`config.mk`:
```
export PLATFORM = asap7
export DESIGN_NAME = serial_adder
export DESIGN_NICKNAME = d
export VERILOG_FILES = /design/src/rtl/serial_adder_pkg.sv /design/src/rtl/serial_adder_full_adder.sv /design/src/rtl/serial_adder.sv
export SDC_FILE = /design/constraint.sdc
export NUM_CORES = 1
export LEC_CHECK = 0
export BUFFER_PORTS_ARGS = -buffer_cell BUFx4_ASAP7_75t_R
export CORE_UTILIZATION = 57
export CORNER = TC
export CTS_CLUSTER_SIZE = 25
export DETAILED_ROUTE_END_ITERATION = 8
export PLACE_DENSITY = 0.84
export SLEW_MARGIN = 0
export SYNTH_ARGS = -nofsm -noshare
export SYNTH_HDL_FRONTEND = slang
export SYNTH_HIERARCHICAL = 1
export SYNTH_MINIMUM_KEEP_SIZE = 0
export SYNTH_SLANG_ARGS = --single-unit
```
`constraint.sdc`:
```
# times in ps, capacitances in fF
create_clock -name clk -period 240 [get_ports clk]
set_clock_uncertainty 15 [all_clocks]
set_input_delay 12 -clock clk [delete_from_list [all_inputs] [get_ports clk]]
set_output_delay 12 -clock clk [all_outputs]
set_load 0.5 [all_outputs]
```
`src/rtl/serial_adder_pkg.sv`:
```
// Shared definitions for the bit-serial adder: FSM state encoding and default operand width.
package serial_adder_pkg;

    localparam int DEFAULT_WIDTH = 8;

    typedef enum logic [1:0] {
        S_IDLE = 2'd0,
        S_RUN  = 2'd1,
        S_DONE = 2'd2
    } state_t;

endpackage

```
`src/rtl/serial_adder_full_adder.sv`:
```
// One-bit full adder; the only arithmetic cell used by the serial adder.
module full_adder (
    input  logic c_in,
    input  logic a,
    input  logic b,
    output logic sum,
    output logic c_out
);

    assign sum   = a ^ b ^ c_in;
    assign c_out = (a & b) | (c_in & (a ^ b));

endmodule

```
`src/rtl/serial_adder.sv`:
```
// Bit-serial WIDTH-bit adder: operands are consumed LSB-first through a single full_adder,
// with the running carry held in a flip-flop between bit-steps.
//
//   state  | meaning
//   -------+---------------------------------------------------------------
//   S_IDLE | waiting for start; sum/c_out hold the last result
//   S_RUN  | one bit-step per clock, WIDTH steps in total
//   S_DONE | done pulse cycle; start here is accepted back-to-back
module serial_adder
    import serial_adder_pkg::*;
#(
    parameter int WIDTH = DEFAULT_WIDTH
) (
    input  logic             clk,
    input  logic             rst,
    input  logic             start,
    input  logic [WIDTH-1:0] a,
    input  logic [WIDTH-1:0] b,
    input  logic             c_in,
    output logic             busy,
    output logic             done,
    output logic [WIDTH-1:0] sum,
    output logic             c_out
);

    localparam int CW = $clog2(WIDTH);

    state_t           state;
    logic [WIDTH-1:0] sa;
    logic [WIDTH-1:0] sb;
    logic [WIDTH-2:0] sum_sr;
    logic             carry;
    logic [CW-1:0]    cnt;
    logic             fa_sum;
    logic             fa_cout;
    logic [WIDTH-1:0] sum_next;

    full_adder u_fa (
        .c_in  (carry),
        .a     (sa[0]),
        .b     (sb[0]),
        .sum   (fa_sum),
        .c_out (fa_cout)
    );

    // New bit enters at the MSB; after WIDTH steps bit 0 of the operands has reached bit 0 here.
    assign sum_next = {fa_sum, sum_sr};

    always_ff @(posedge clk) begin
        if (rst) begin
            state  <= S_IDLE;
            sa     <= '0;
            sb     <= '0;
            sum_sr <= '0;
            carry  <= 1'b0;
            cnt    <= '0;
            busy   <= 1'b0;
            done   <= 1'b0;
            sum    <= '0;
            c_out  <= 1'b0;
        end else begin
            case (state)
                S_IDLE, S_DONE: begin
                    done <= 1'b0;
                    if (start) begin
                        sa    <= a;
                        sb    <= b;
                        carry <= c_in;
                        cnt   <= '0;
                        busy  <= 1'b1;
                        state <= S_RUN;
                    end else begin
                        state <= S_IDLE;
                    end
                end
                S_RUN: begin
                    sum_sr <= sum_next[WIDTH-1:1];
                    sa     <= sa >> 1;
                    sb     <= sb >> 1;
                    carry  <= fa_cout;
                    cnt    <= cnt + CW'(1);
                    if (cnt == CW'(WIDTH - 1)) begin
                        sum   <= sum_next;
                        c_out <= fa_cout;
                        busy  <= 1'b0;
                        done  <= 1'b1;
                        state <= S_DONE;
                    end
                end
                default: begin
                    busy  <= 1'b0;
                    done  <= 1'b0;
                    state <= S_IDLE;
                end
            endcase
        end
    end

endmodule

```
Word-level counts from Yosys, hierarchy flattened
Index checks and enable logic that the tools add are counted.
- flip-flop bits (word level): 40
- latch bits: 0
- memory bits (writable): 0
- memory bits (read-only): 0
- bits of input ports: 20
- output and inout port bits: 11
- word-level logic and storage cells: 43
- memories kept: 0
- $add $sub $neg: 1
- multiply operators: 0
- div/mod/pow operators: 0
- $lt $le $gt $ge: 0
- eq/ne operators: 5
- shift-type cells: 0
- multiplexer cells: 14
- bitwise operators: 6
- reduce and logical (&&, ||, !) cells: 7
- operators by type and width (kind ; count):
    case mux 8 bit (2 select lines) ; 2
    2-to-1 mux 8 bit ; 2
    case mux 3 bit (2 select lines) ; 1
    AND reduction 2 bit ; 3
    2-to-1 mux 1 bit ; 4
    inequality test 2 bit, second input constant ; 2
    case mux 1 bit (2 select lines) ; 2
    case mux 2 bit (2 select lines) ; 1
    OR reduction 2 bit ; 2
    adder 3 x 1 -> 3 bit, second input constant ; 1
    equality test 3 bit, second input constant ; 1
    2-to-1 mux 3 bit ; 1
    bitwise AND 1 bit ; 2
    equality test 2 x 1 -> 1 bit, second input constant ; 1
    equality test 2 bit, second input constant ; 1
    logical NOT 2 bit ; 1
    2-to-1 mux 2 bit ; 1
    nonzero test 2 bit ; 1
    bitwise XOR 1 bit ; 2
    NOT 1 bit ; 1
    bitwise OR 1 bit ; 1

Logic depth before layout (Yosys ltp)
Gate-level depths: netlist of the first run.
- depth after elaboration: 4
- depth in mapped cells: 5
- gate-level depth less buffers: 5

Cells and area by module
Netlist of the first run, hierarchy kept.
- modules (own cells, without submodules) (module ; instances ; cells an instance ; area an instance (um2)):
    serial_adder ; 1 ; 198 ; 27.469
    full_adder ; 1 ; 3 ; 0.350

Least setup slack after synthesis of the first run
No wires, ideal clock.
- kind: reg-to-reg
- from: register sb[0]
- to: register sum[7]
- setup time: 19.6 ps
- arrival: 190.4 ps
- setup slack: 15.0 ps
- stages on the path, launching flop included: 6
- path buffers: 0
- cell sequence: DFFHQNx1 INVx1 FAx1 INVx3 AND5x1 AO21x1
- word-level cells in the longest chain between the ends: 2
- RTL lines (what ; RTL line ; RTL):
    start: declaration ; serial_adder.sv:30 ; logic [WIDTH-1:0] sb;
    start signal: assignment ; serial_adder.sv:79 ; sb <= sb >> 1;
    bitwise XOR 1 bit (2 in series) ; serial_adder_full_adder.sv:10 ; assign sum = a ^ b ^ c_in;
    via fa_sum ; serial_adder.sv:34 ; logic fa_sum;
    end signal: assignment ; serial_adder.sv:83 ; sum <= sum_next;
    end: declaration ; serial_adder.sv:22 ; output logic [WIDTH-1:0] sum,
The timed path passes the listed nets, and every way through them passes these cells.
A chain may end at the register's enable or synchronous reset.

Final worst setup path of the first run
Ends and elaborated chain as after synthesis.

==> flow_metrics.env, run 1 <==
export IMPL_cts_num_sinks=40
export IMPL_max_freq_ghz=4.305
export IMPL_coreArea_um2=46.66
export IMPL_ios=31
export IMPL_grt_pass1_vias=1933
export IMPL_numCtsBuffers=5
export IMPL_ys_seq_elements=40
export IMPL_drive_above_1_share_pct=49.03
export IMPL_grt_max_degree=32
export IMPL_dpl_hpwl_um=313.2
export IMPL_max_slew_margin_pct=70.17
export IMPL_outcome="finished, final reports clean"
export IMPL_ys_top_cells_by_count="40 x DFFHQNx1, 34 x INVx1, 21 x OA211x2"
export IMPL_synth_nets=222
export IMPL_synth_top_area_share_pct=41.93
export IMPL_clk_pin_slew_ps=39
export IMPL_maxSlewViolCount=0
export IMPL_htreeDepth=2
export IMPL_cp_max_fo=2
export IMPL_area_delta_synth_final_pct=24.26
export IMPL_synthesis_area_um2=27.82
export IMPL_clockRootBuffer="BUFx2"
export IMPL_wl_m2_um=174
export IMPL_dieArea_um2=80.75
export IMPL_fin_crit_sh_pct=96.79
export IMPL_clock_latency_ps=55
export IMPL_timing_worst_setup_path_type="register to register"
export IMPL_drc=0
export IMPL_via_per_inst=6.564
export IMPL_synth_most_common_cell="DFFHQNx1"
export IMPL_worstPathRequired_ps=270
export IMPL_dr_wl_m3_um=239
export IMPL_post_synth_num_cell_types=28
export IMPL_place_ws_ps=6.310
export IMPL_avgRoutedWirePerCell_um=1.537
export IMPL_setup_slack_ps=7.699
export IMPL_worstSetupEndpointType="register"
export IMPL_max_slew_worst_pin_slew_ps=95.46
export IMPL_synth_cells=201
export IMPL_synth_top_area_cell="DFFHQNx1"
export IMPL_power_leakage_nw=31.40
export IMPL_slowest_stage="FAx1"
export IMPL_slowest_delay_ps=62
export IMPL_ys_seq_area_share_pct=41.93
export IMPL_cts_max_path_buffers=2
export IMPL_fin_crit_ps=232.3
export IMPL_maxCapViolCount=0
export IMPL_track_usage_pct=7.668
export IMPL_routed_wl_m4_um=44
export IMPL_peakVddDrop_uv=3324
export IMPL_hold_ws_ps=1.759
export IMPL_crit_buf_inv=2
export IMPL_fp_row_count=25
export IMPL_nNetsFinal=277
export IMPL_routed_via_count=2015
export IMPL_ant_nets=0
export IMPL_fin_setup_tns_ps=0
export IMPL_drt_iter0_drc=41
export IMPL_setup_viol=0
export IMPL_synth_main_ff_cell="DFFHQNx1"
export IMPL_power_density_nw_per_um2=12710
export IMPL_path_cells="INVx2 > FAx1 > INVx3 > AND5x1 > AO21x1"
export IMPL_synth_async_reset_ratio_pct=0
export IMPL_numPortBuffers=30
export IMPL_start_util_pct=59.63
export IMPL_cts_tree="done"
export IMPL_critPathTopFamily="adder cells"
export IMPL_hold_viol=0
export IMPL_cp_start_kind="register"
export IMPL_min_path_type="input pin to register"
export IMPL_grt_pass1_wl_um=789
export IMPL_firstDrtPassIters=4
export IMPL_diodes=0
export IMPL_cts_setup_buffers=0
export IMPL_die_h_um=8.986
export IMPL_gp_congestion=0.4891
export IMPL_nFillCells=224
export IMPL_synthTopCellsByArea="DFFHQNx1 42%, OA211x2 8.8%, OA21x2 6.6%"
export IMPL_cp_arrival_ps=262
export IMPL_synth_warnings=33
export IMPL_rrSetupSlack_ps=8
export IMPL_overflow=0
export IMPL_routed_wl_um=472
export IMPL_syn_area_per_cell_um2=0.1384
export IMPL_dieWidth_um=8.986
stage by stage:
step	total power [mW]	util, %	cells	area (um^2)
floorplan	0.2778	-	201	27.82
global placement	0.2887	67.19	270	31.35
detailed placement	0.2891	67.19	270	31.35
CTS	0.4372	73.09	301	34.10
global route	0.4484	74.09	307	34.57
finish	0.4394	74.09	307	34.57
timing repair:
| item | 4_1_cts | 5_1_grt |
|---|---|---|
| hold endpoints to repair | 31 | 6 |
| hold buffers | 23 | 6 |
| endpoints found under the setup margin | 0 | 1 |
| resized for setup | 0 | 2 |
layer usage:
| metal | track usage, % | vias up | share of wire, % |
|---|---|---|---|
| M7 | 0 | - | 0 |
| M6 | 0 | 0 | 0 |
| M5 | 2.802 | 0 | 2.8 |
| M4 | 2.833 | 19 | 9.3 |
| M3 | 15.65 | 108 | 51 |
| M2 | 15.93 | 1058 | 37 |
| M1 | - | 830 | - |
worst min-delay path, stage by stage:
cell and delay [ps]:
BUFx2 15, BUFx4 24, AO32x1 19, OA21x2 23
cells in the final DEF, fill, tap and decap left out, types with 3 or more instances in the layout:
cell type / instances
DFFHQNx1: 40
AOI221x1: 5
AOI211x1: 7
AO21x1: 3
BUFx2: 34
BUFx4: 30
INVx1: 32
AND4x1: 5
NOR2x1: 3
OA21x2: 18
INVx3: 4
AO32x1: 14
AND3x1: 10
OA211x2: 21
BUFx3: 7
cell families (layout without fill, tap and decap cells):
| logic type | count (synthesis) | in the layout | synth area share, % |
|---|---|---|---|
| adder cells (fa/ha/maj) | 1 | 1 | 0.7338 |
| AND/OR/NAND/NOR | 28 | 28 | 10.27 |
| AO/OA/AOI/OAI | 75 | 75 | 34.12 |
| buffers and inverters | 57 | 113 | 12.95 |
| flip-flops | 40 | 40 | 41.93 |
final timing paths:
kind                                start   endpoint  cells past startpoint
worst max register to register      sb[0]     sum[7]                      5
worst min register to register  sum_sr[4]  sum_sr[4]                      1
worst min-delay path                 b[3]      sb[3]                      4
worst max-delay path                sb[0]     sum[7]                      5
registers in the layout, indices dropped and copies added (netlist names), 2 cells and up:
register	cells
sa	8
sb	8
sum	8
sum_sr	7
cnt	3
state	2
power by group:
part	internal, mW	switching [mW]	leakage (nW)	total (mW)
logic	0.0405	0.0329	21.1	0.0733
clock network	0.0816	0.0690	1.44	0.151
registers	0.209	0.00613	8.91	0.215
layout make-up:
type	count	area (um^2)	share of cell area (%)
inverter	37	1.735	5.019
timing repair buffer	68	6.080	17.59
tap	50	1.458	4.218
sequential	40	11.66	33.74
clock buffer	7	1.006	2.910
multi-input combinational	104	12.55	36.31
clock inverter	1	0.07290	0.2109
Note: power is estimated with default switching activity, not from simulation.
==> inputs of run 2 (changes only) <==
--- a/config.mk
+++ b/config.mk
@@ -6,11 +6,11 @@
 export NUM_CORES = 1
 export LEC_CHECK = 0
 export BUFFER_PORTS_ARGS = -buffer_cell BUFx4_ASAP7_75t_R
-export CORE_UTILIZATION = 57
+export CORE_UTILIZATION = 47
 export CORNER = TC
 export CTS_CLUSTER_SIZE = 25
 export DETAILED_ROUTE_END_ITERATION = 8
-export PLACE_DENSITY = 0.84
+export PLACE_DENSITY = 0.72
 export SLEW_MARGIN = 0
 export SYNTH_ARGS = -nofsm -noshare
 export SYNTH_HDL_FRONTEND = slang
==> run 2 against run 1 <==
  * Design area rose by 1.2%
  * Die area rose by 16%
  * Final cell count rose by 3.3%
  * Total power rose by 0.18%
  * Critical path depth did not move
  * Clock power barely moved
  * First-iteration DRC count rose by 27%
  * Wire length rose by 7.2%
  * Setup slack got worse by 2.3 ps
  * Core utilization fell by 13 points
  * Non-clock buffer count rose by 4
  * Register-to-register slack got worse by 2 ps
  * Largest power group unchanged
  * Highest routed layer unchanged
==> flow_metrics.env, run 2 (same netlist as run 1, synthesis figures left out) <==
export IMPL_hold_viol=0
export IMPL_final_cell_mix="40 x DFFHQNx1, 39 x BUFx2, 33 x INVx1, 30 x BUFx4, 21 x OA211x2"
export IMPL_area_delta_synth_final_pct=25.73
export IMPL_cp_arrival_ps=265
export IMPL_pwr_share_comb_pct=17.1
export IMPL_ios=31
export IMPL_slowest_delay_ps=65
export IMPL_routed_via_count=2045
export IMPL_outcome="finished, final reports clean"
export IMPL_routed_wl_um=506
export IMPL_diodes=0
export IMPL_drc=0
export IMPL_max_slew_margin_pct=69.94
export IMPL_hold_path_cell_count=4
export IMPL_maxCapViolCount=0
export IMPL_numCtsBuffers=5
export IMPL_rsz0062_at_grt="no"
export IMPL_drive_above_1_share_pct=49.81
export IMPL_gp_congestion=0.5076
export IMPL_hold_end="sa[4]"
export IMPL_critPathTopFamily="adder cells"
export IMPL_fin_setup_tns_ps=0
export IMPL_top_regs="sa (8), sb (8), sum (8)"
export IMPL_rrSetupSlack_ps=5
export IMPL_fin_crit_ps=234.6
export IMPL_mostFrequentLayoutCell="DFFHQNx1"
export IMPL_power_density_nw_per_um2=12580
export IMPL_cp_max_fo=2
export IMPL_reg2reg_from="sb[0]"
export IMPL_power_frac_seq_pct=48.7
export IMPL_worstSetupEndpointType="register"
export IMPL_ant_nets=0
export IMPL_cts_tree="done"
export IMPL_fp_row_count=28
export IMPL_track_usage_pct=6.910
export IMPL_min_path_type="input pin to register"
export IMPL_hp_start="a[4]"
export IMPL_cts_num_sinks=40
export IMPL_worstPathRequired_ps=270
export IMPL_path_cells="INVx2 > FAx1 > INVx3 > AND5x1 > AO21x1"
export IMPL_nNetsFinal=281
export IMPL_switchingPower_mw=0.1087
export IMPL_setup_viol=0
export IMPL_start_util_pct=48.33
export IMPL_die_h_um=9.693
export IMPL_dr_wl_m3_um=242
export IMPL_power_leakage_nw=31.58
export IMPL_maxSlewViolCount=0
export IMPL_dieArea_um2=93.95
export IMPL_dieWidth_um=9.693
export IMPL_grt_pass1_vias=1988
export IMPL_crit_buf_inv=2
export IMPL_avgRoutedWirePerCell_um=1.596
export IMPL_intPower_mw=0.3314
export IMPL_post_place_cells=275
export IMPL_r2r_cells=5
export IMPL_cp_start_kind="register"
export IMPL_coreArea_um2=57.56
export IMPL_peakVddDrop_uv=3697
export IMPL_switching_share_pct=24.70
export IMPL_clk_pin_slew_ps=40
export IMPL_drt_iter0_drc=52
export IMPL_wl_m2_um=203
export IMPL_cts_max_path_buffers=2
export IMPL_max_slew_worst_pin_slew_ps=96.21
export IMPL_htreeDepth=2
export IMPL_slowest_stage="FAx1"
export IMPL_cts_setup_buffers=0
export IMPL_firstDrtPassIters=4
export IMPL_routed_wl_m4_um=32
export IMPL_via_per_inst=6.451
export IMPL_timing_worst_setup_path_type="register to register"
export IMPL_clock_latency_ps=54
export IMPL_instances_no_fill=317
export IMPL_numPortBuffers=30
export IMPL_overflow=0
export IMPL_grt_max_degree=32
export IMPL_dpl_hpwl_um=320.2
export IMPL_power_share_clock_pct=34.2
export IMPL_max_freq_ghz=4.263
export IMPL_r2r_end="sum[7]"
export IMPL_grt_pass1_wl_um=858
export IMPL_fin_crit_sh_pct=97.73
export IMPL_clockRootBuffer="BUFx2"
-- run 2: worst reg2reg max path: stages, from the launching register on --
cell and delay, ps:
DFFHQNx1 60, INVx2 14, FAx1 65, INVx3 15, AND5x1 39, AO21x1 17
-- run 2: per-stage QoR --
| step | total power, mW | setup slack (ps) | util (%) | area [um^2] | hold WS (ps) |
|---|---|---|---|---|---|
| floorplan | 0.2778 | 15.01 | - | 27.82 | 6.135 |
| global placement | 0.2881 | 8.898 | 54.51 | 31.38 | 39.62 |
| detailed placement | 0.2885 | 3.988 | 54.51 | 31.38 | 40.03 |
| CTS | 0.4394 | 2.143 | 59.93 | 34.50 | 0.04904 |
| global route | 0.4504 | 1.726 | 60.76 | 34.98 | 0.005516 |
| finish | 0.4402 | 5.443 | 60.76 | 34.98 | 2.998 |
-- run 2: power by group through the flow --
stage	combinational [mW]	clock (mW)	sequential (mW)
6_report	0.0754	0.150	0.214
5_1_grt	0.0787	0.157	0.215
4_1_cts	0.0733	0.152	0.214
3_5_place_dp	0.0653	0	0.223
3_3_place_gp	0.0651	0	0.223
2_1_floorplan	0.0552	0	0.223
-- run 2: how the worst max path moves through the flow --
stage / startpoint / end / slack [ps] / cells past startpoint
after floorplan: sb[0] / sum[7] / 15 / 5
after global placement: sb[0] / sum[7] / 9 / 5
after detailed placement: sb[0] / sum[7] / 4 / 5
after CTS: sb[0] / sum[7] / 2 / 5
after global routing: sb[0] / sum[7] / 2 / 5
final: sb[0] / sum[7] / 5 / 5
-- run 2: what timing repair did --
item,CTS,global route
resized for setup,0,3
hold endpoints to repair,31,6
endpoints found under the setup margin,0,12
hold buffers,28,6
-- run 2: metal layers --
metal	GRT usage [%]	share of wire, %	vias to the layer above
M2	15.65	40	1066
M5	3.562	5.3	0
M3	13.08	48	114
M6	0	0	0
M4	1.561	6.3	27
M7	0	0	-
M1	-	-	838
-- run 2: layout make-up --
| class | count | area [um^2] |
|---|---|---|
| fillers | 310 | 22.58 |
| flip-flops and latches | 40 | 11.66 |
| clock inverters | 1 | 0.07290 |
| multi-input cells | 104 | 12.57 |
| repair buffers | 72 | 6.299 |
| well taps | 56 | 1.633 |
| inverters | 37 | 1.735 |
| clock buffers | 7 | 1.006 |
==> inputs of run 3 (changes only) <==
--- a/config.mk
+++ b/config.mk
@@ -6,6 +6,7 @@
 export NUM_CORES = 1
 export LEC_CHECK = 0
 export BUFFER_PORTS_ARGS = -buffer_cell BUFx4_ASAP7_75t_R
+export CORE_ASPECT_RATIO = 1.1
 export CORE_UTILIZATION = 47
 export CORNER = TC
 export CTS_CLUSTER_SIZE = 25
==> run 3 against run 2 <==
  * Setup slack improved by 4.2 ps
  * Largest cell class unchanged
  * Count of clock-buffer cells in the layout did not move
  * Design area fell by 0.29%
  * Register-to-register slack improved by 4 ps
  * Critical path depth did not move
  * Largest power group unchanged
  * Wire length rose by 0.59%
  * Combinational power fell by 0.7%
  * Fmax rose by 1.8%
==> flow_metrics.env, run 3 (same netlist as run 1, synthesis figures left out) <==
export IMPL_dieWidth_um=9.335
export IMPL_max_slew_worst_pin_slew_ps=89.06
export IMPL_rsz0062_at_grt="no"
export IMPL_gp_congestion=0.5101
export IMPL_hold_path_cell_count=4
export IMPL_outcome="finished, final reports clean"
export IMPL_grt_pass1_vias=1947
export IMPL_cts_resized=0
export IMPL_coreArea_um2=57.08
export IMPL_peakVddDrop_uv=2886
export IMPL_wl_m2_um=199
export IMPL_overflow=0
export IMPL_worstPathRequired_ps=272
export IMPL_area_delta_synth_final_pct=25.37
export IMPL_cts_num_sinks=40
export IMPL_maxCapViolCount=0
export IMPL_track_usage_pct=7.007
export IMPL_clock_latency_ps=55
export IMPL_worstSetupEndpointType="register"
export IMPL_timing_worst_setup_path_type="register to register"
export IMPL_routed_via_count=2064
export IMPL_drc=0
export IMPL_fin_crit_sh_pct=95.99
export IMPL_power_leakage_nw=31.29
export IMPL_maxSlewViolCount=0
export IMPL_via_per_inst=6.450
export IMPL_diodes=0
export IMPL_hold_buffers=25
export IMPL_ios=31
export IMPL_min_path_type="input pin to register"
export IMPL_ant_nets=0
export IMPL_firstDrtPassIters=4
export IMPL_clk_pin_slew_ps=39
export IMPL_total_power_mw=0.4165
export IMPL_dieArea_um2=93.99
export IMPL_avgRoutedWirePerCell_um=1.591
export IMPL_fin_setup_tns_ps=0
export IMPL_cp_start_kind="register"
export IMPL_top_regs="sa (8), sb (8), sum (8)"
export IMPL_cts_setup_buffers=0
export IMPL_htreeDepth=2
export IMPL_routed_top_layer="M5"
export IMPL_grt_pass1_wl_um=861
export IMPL_grt_max_degree=32
export IMPL_dpl_hpwl_um=333.4
export IMPL_routed_wl_m4_um=35
export IMPL_power_density_nw_per_um2=11940
export IMPL_numPortBuffers=30
export IMPL_dr_wl_m3_um=252
export IMPL_nNetsFinal=282
export IMPL_multi_input_area_um2=12.55
export IMPL_drt_iter0_drc=65
export IMPL_drive_above_1_share_pct=49.24
export IMPL_numCtsBuffers=5
export IMPL_area_sequential_um2=11.66
export IMPL_place_ws_ps=7.780
export IMPL_cts_tree="done"
export IMPL_cts_max_path_buffers=2
export IMPL_die_h_um=10.07
export IMPL_cp_max_fo=2
export IMPL_start_util_pct=48.74
export IMPL_clockRootBuffer="BUFx2"
export IMPL_setup_viol=0
export IMPL_cp_arrival_ps=262
export IMPL_setup_slack_ps=9.613
export IMPL_hold_viol=0
export IMPL_r2r_cells=5
export IMPL_mostFrequentLayoutCell="DFFHQNx1"
export IMPL_nFillCells=298
export IMPL_final_cell_mix="40 x DFFHQNx1, 39 x BUFx2, 34 x INVx1, 30 x BUFx4, 21 x OA211x2"
export IMPL_fp_row_count=29
export IMPL_routed_wl_um=509
export IMPL_fin_crit_ps=230.4
export IMPL_max_slew_margin_pct=72.17
export IMPL_max_freq_ghz=4.341
## run 3: path summary, 6_finish.rpt
path / start / endpoint / slack [ps]
setup / recovery: sb[0] / sum[7] / 10
hold / removal: b[1] / sb[1] / 1
setup reg to reg: sb[0] / sum[7] / 10
hold reg to reg: sum[1] / sum[1] / 41
## run 3: routing by layer
layer	up-vias	GRT usage [%]
M2	1118	15.06
M7	-	0
M5	0	2.668
M4	21	2.469
M6	0	0
M1	840	-
M3	85	14.00
## run 3: report_power, final
part           leakage [nW]  total (mW)  internal, mW  switching, mW
Combinational          21.3      0.0749        0.0403         0.0345
Sequential             8.91       0.214         0.209        0.00468
Clock                  1.08       0.128        0.0588         0.0688
## run 3: layout make-up
class / instances / share of cell area [%]
Multi-Input combinational cell: 104 / 35.99
Sequential cell: 40 / 33.44
Timing Repair Buffer: 73 / 18.31
Inverter: 37 / 4.891
Tap cell: 58 / 4.849
Clock buffer: 7 / 2.216
Clock inverter: 1 / 0.2926
## run 3: through the flow
| stage | instance area, um^2 | hold slack (ps) | instances | utilization (%) |
|---|---|---|---|---|
| floorplan | 27.82 | 6.135 | 201 | - |
| global placement | 31.52 | 34.48 | 278 | 55.22 |
| detailed placement | 31.52 | 34.74 | 278 | 55.22 |
| CTS | 34.22 | 0.1025 | 311 | 59.95 |
| global route | 34.88 | 0.1256 | 320 | 61.10 |
| finish | 34.88 | 1.344 | 320 | 61.10 |
## run 3: worst max-delay path: stages (launching register included)
cell,delay [ps]
DFFHQNx1,55
INVx1,19
FAx1,64
INVx3,14
AND5x1,39
AO21x1,17
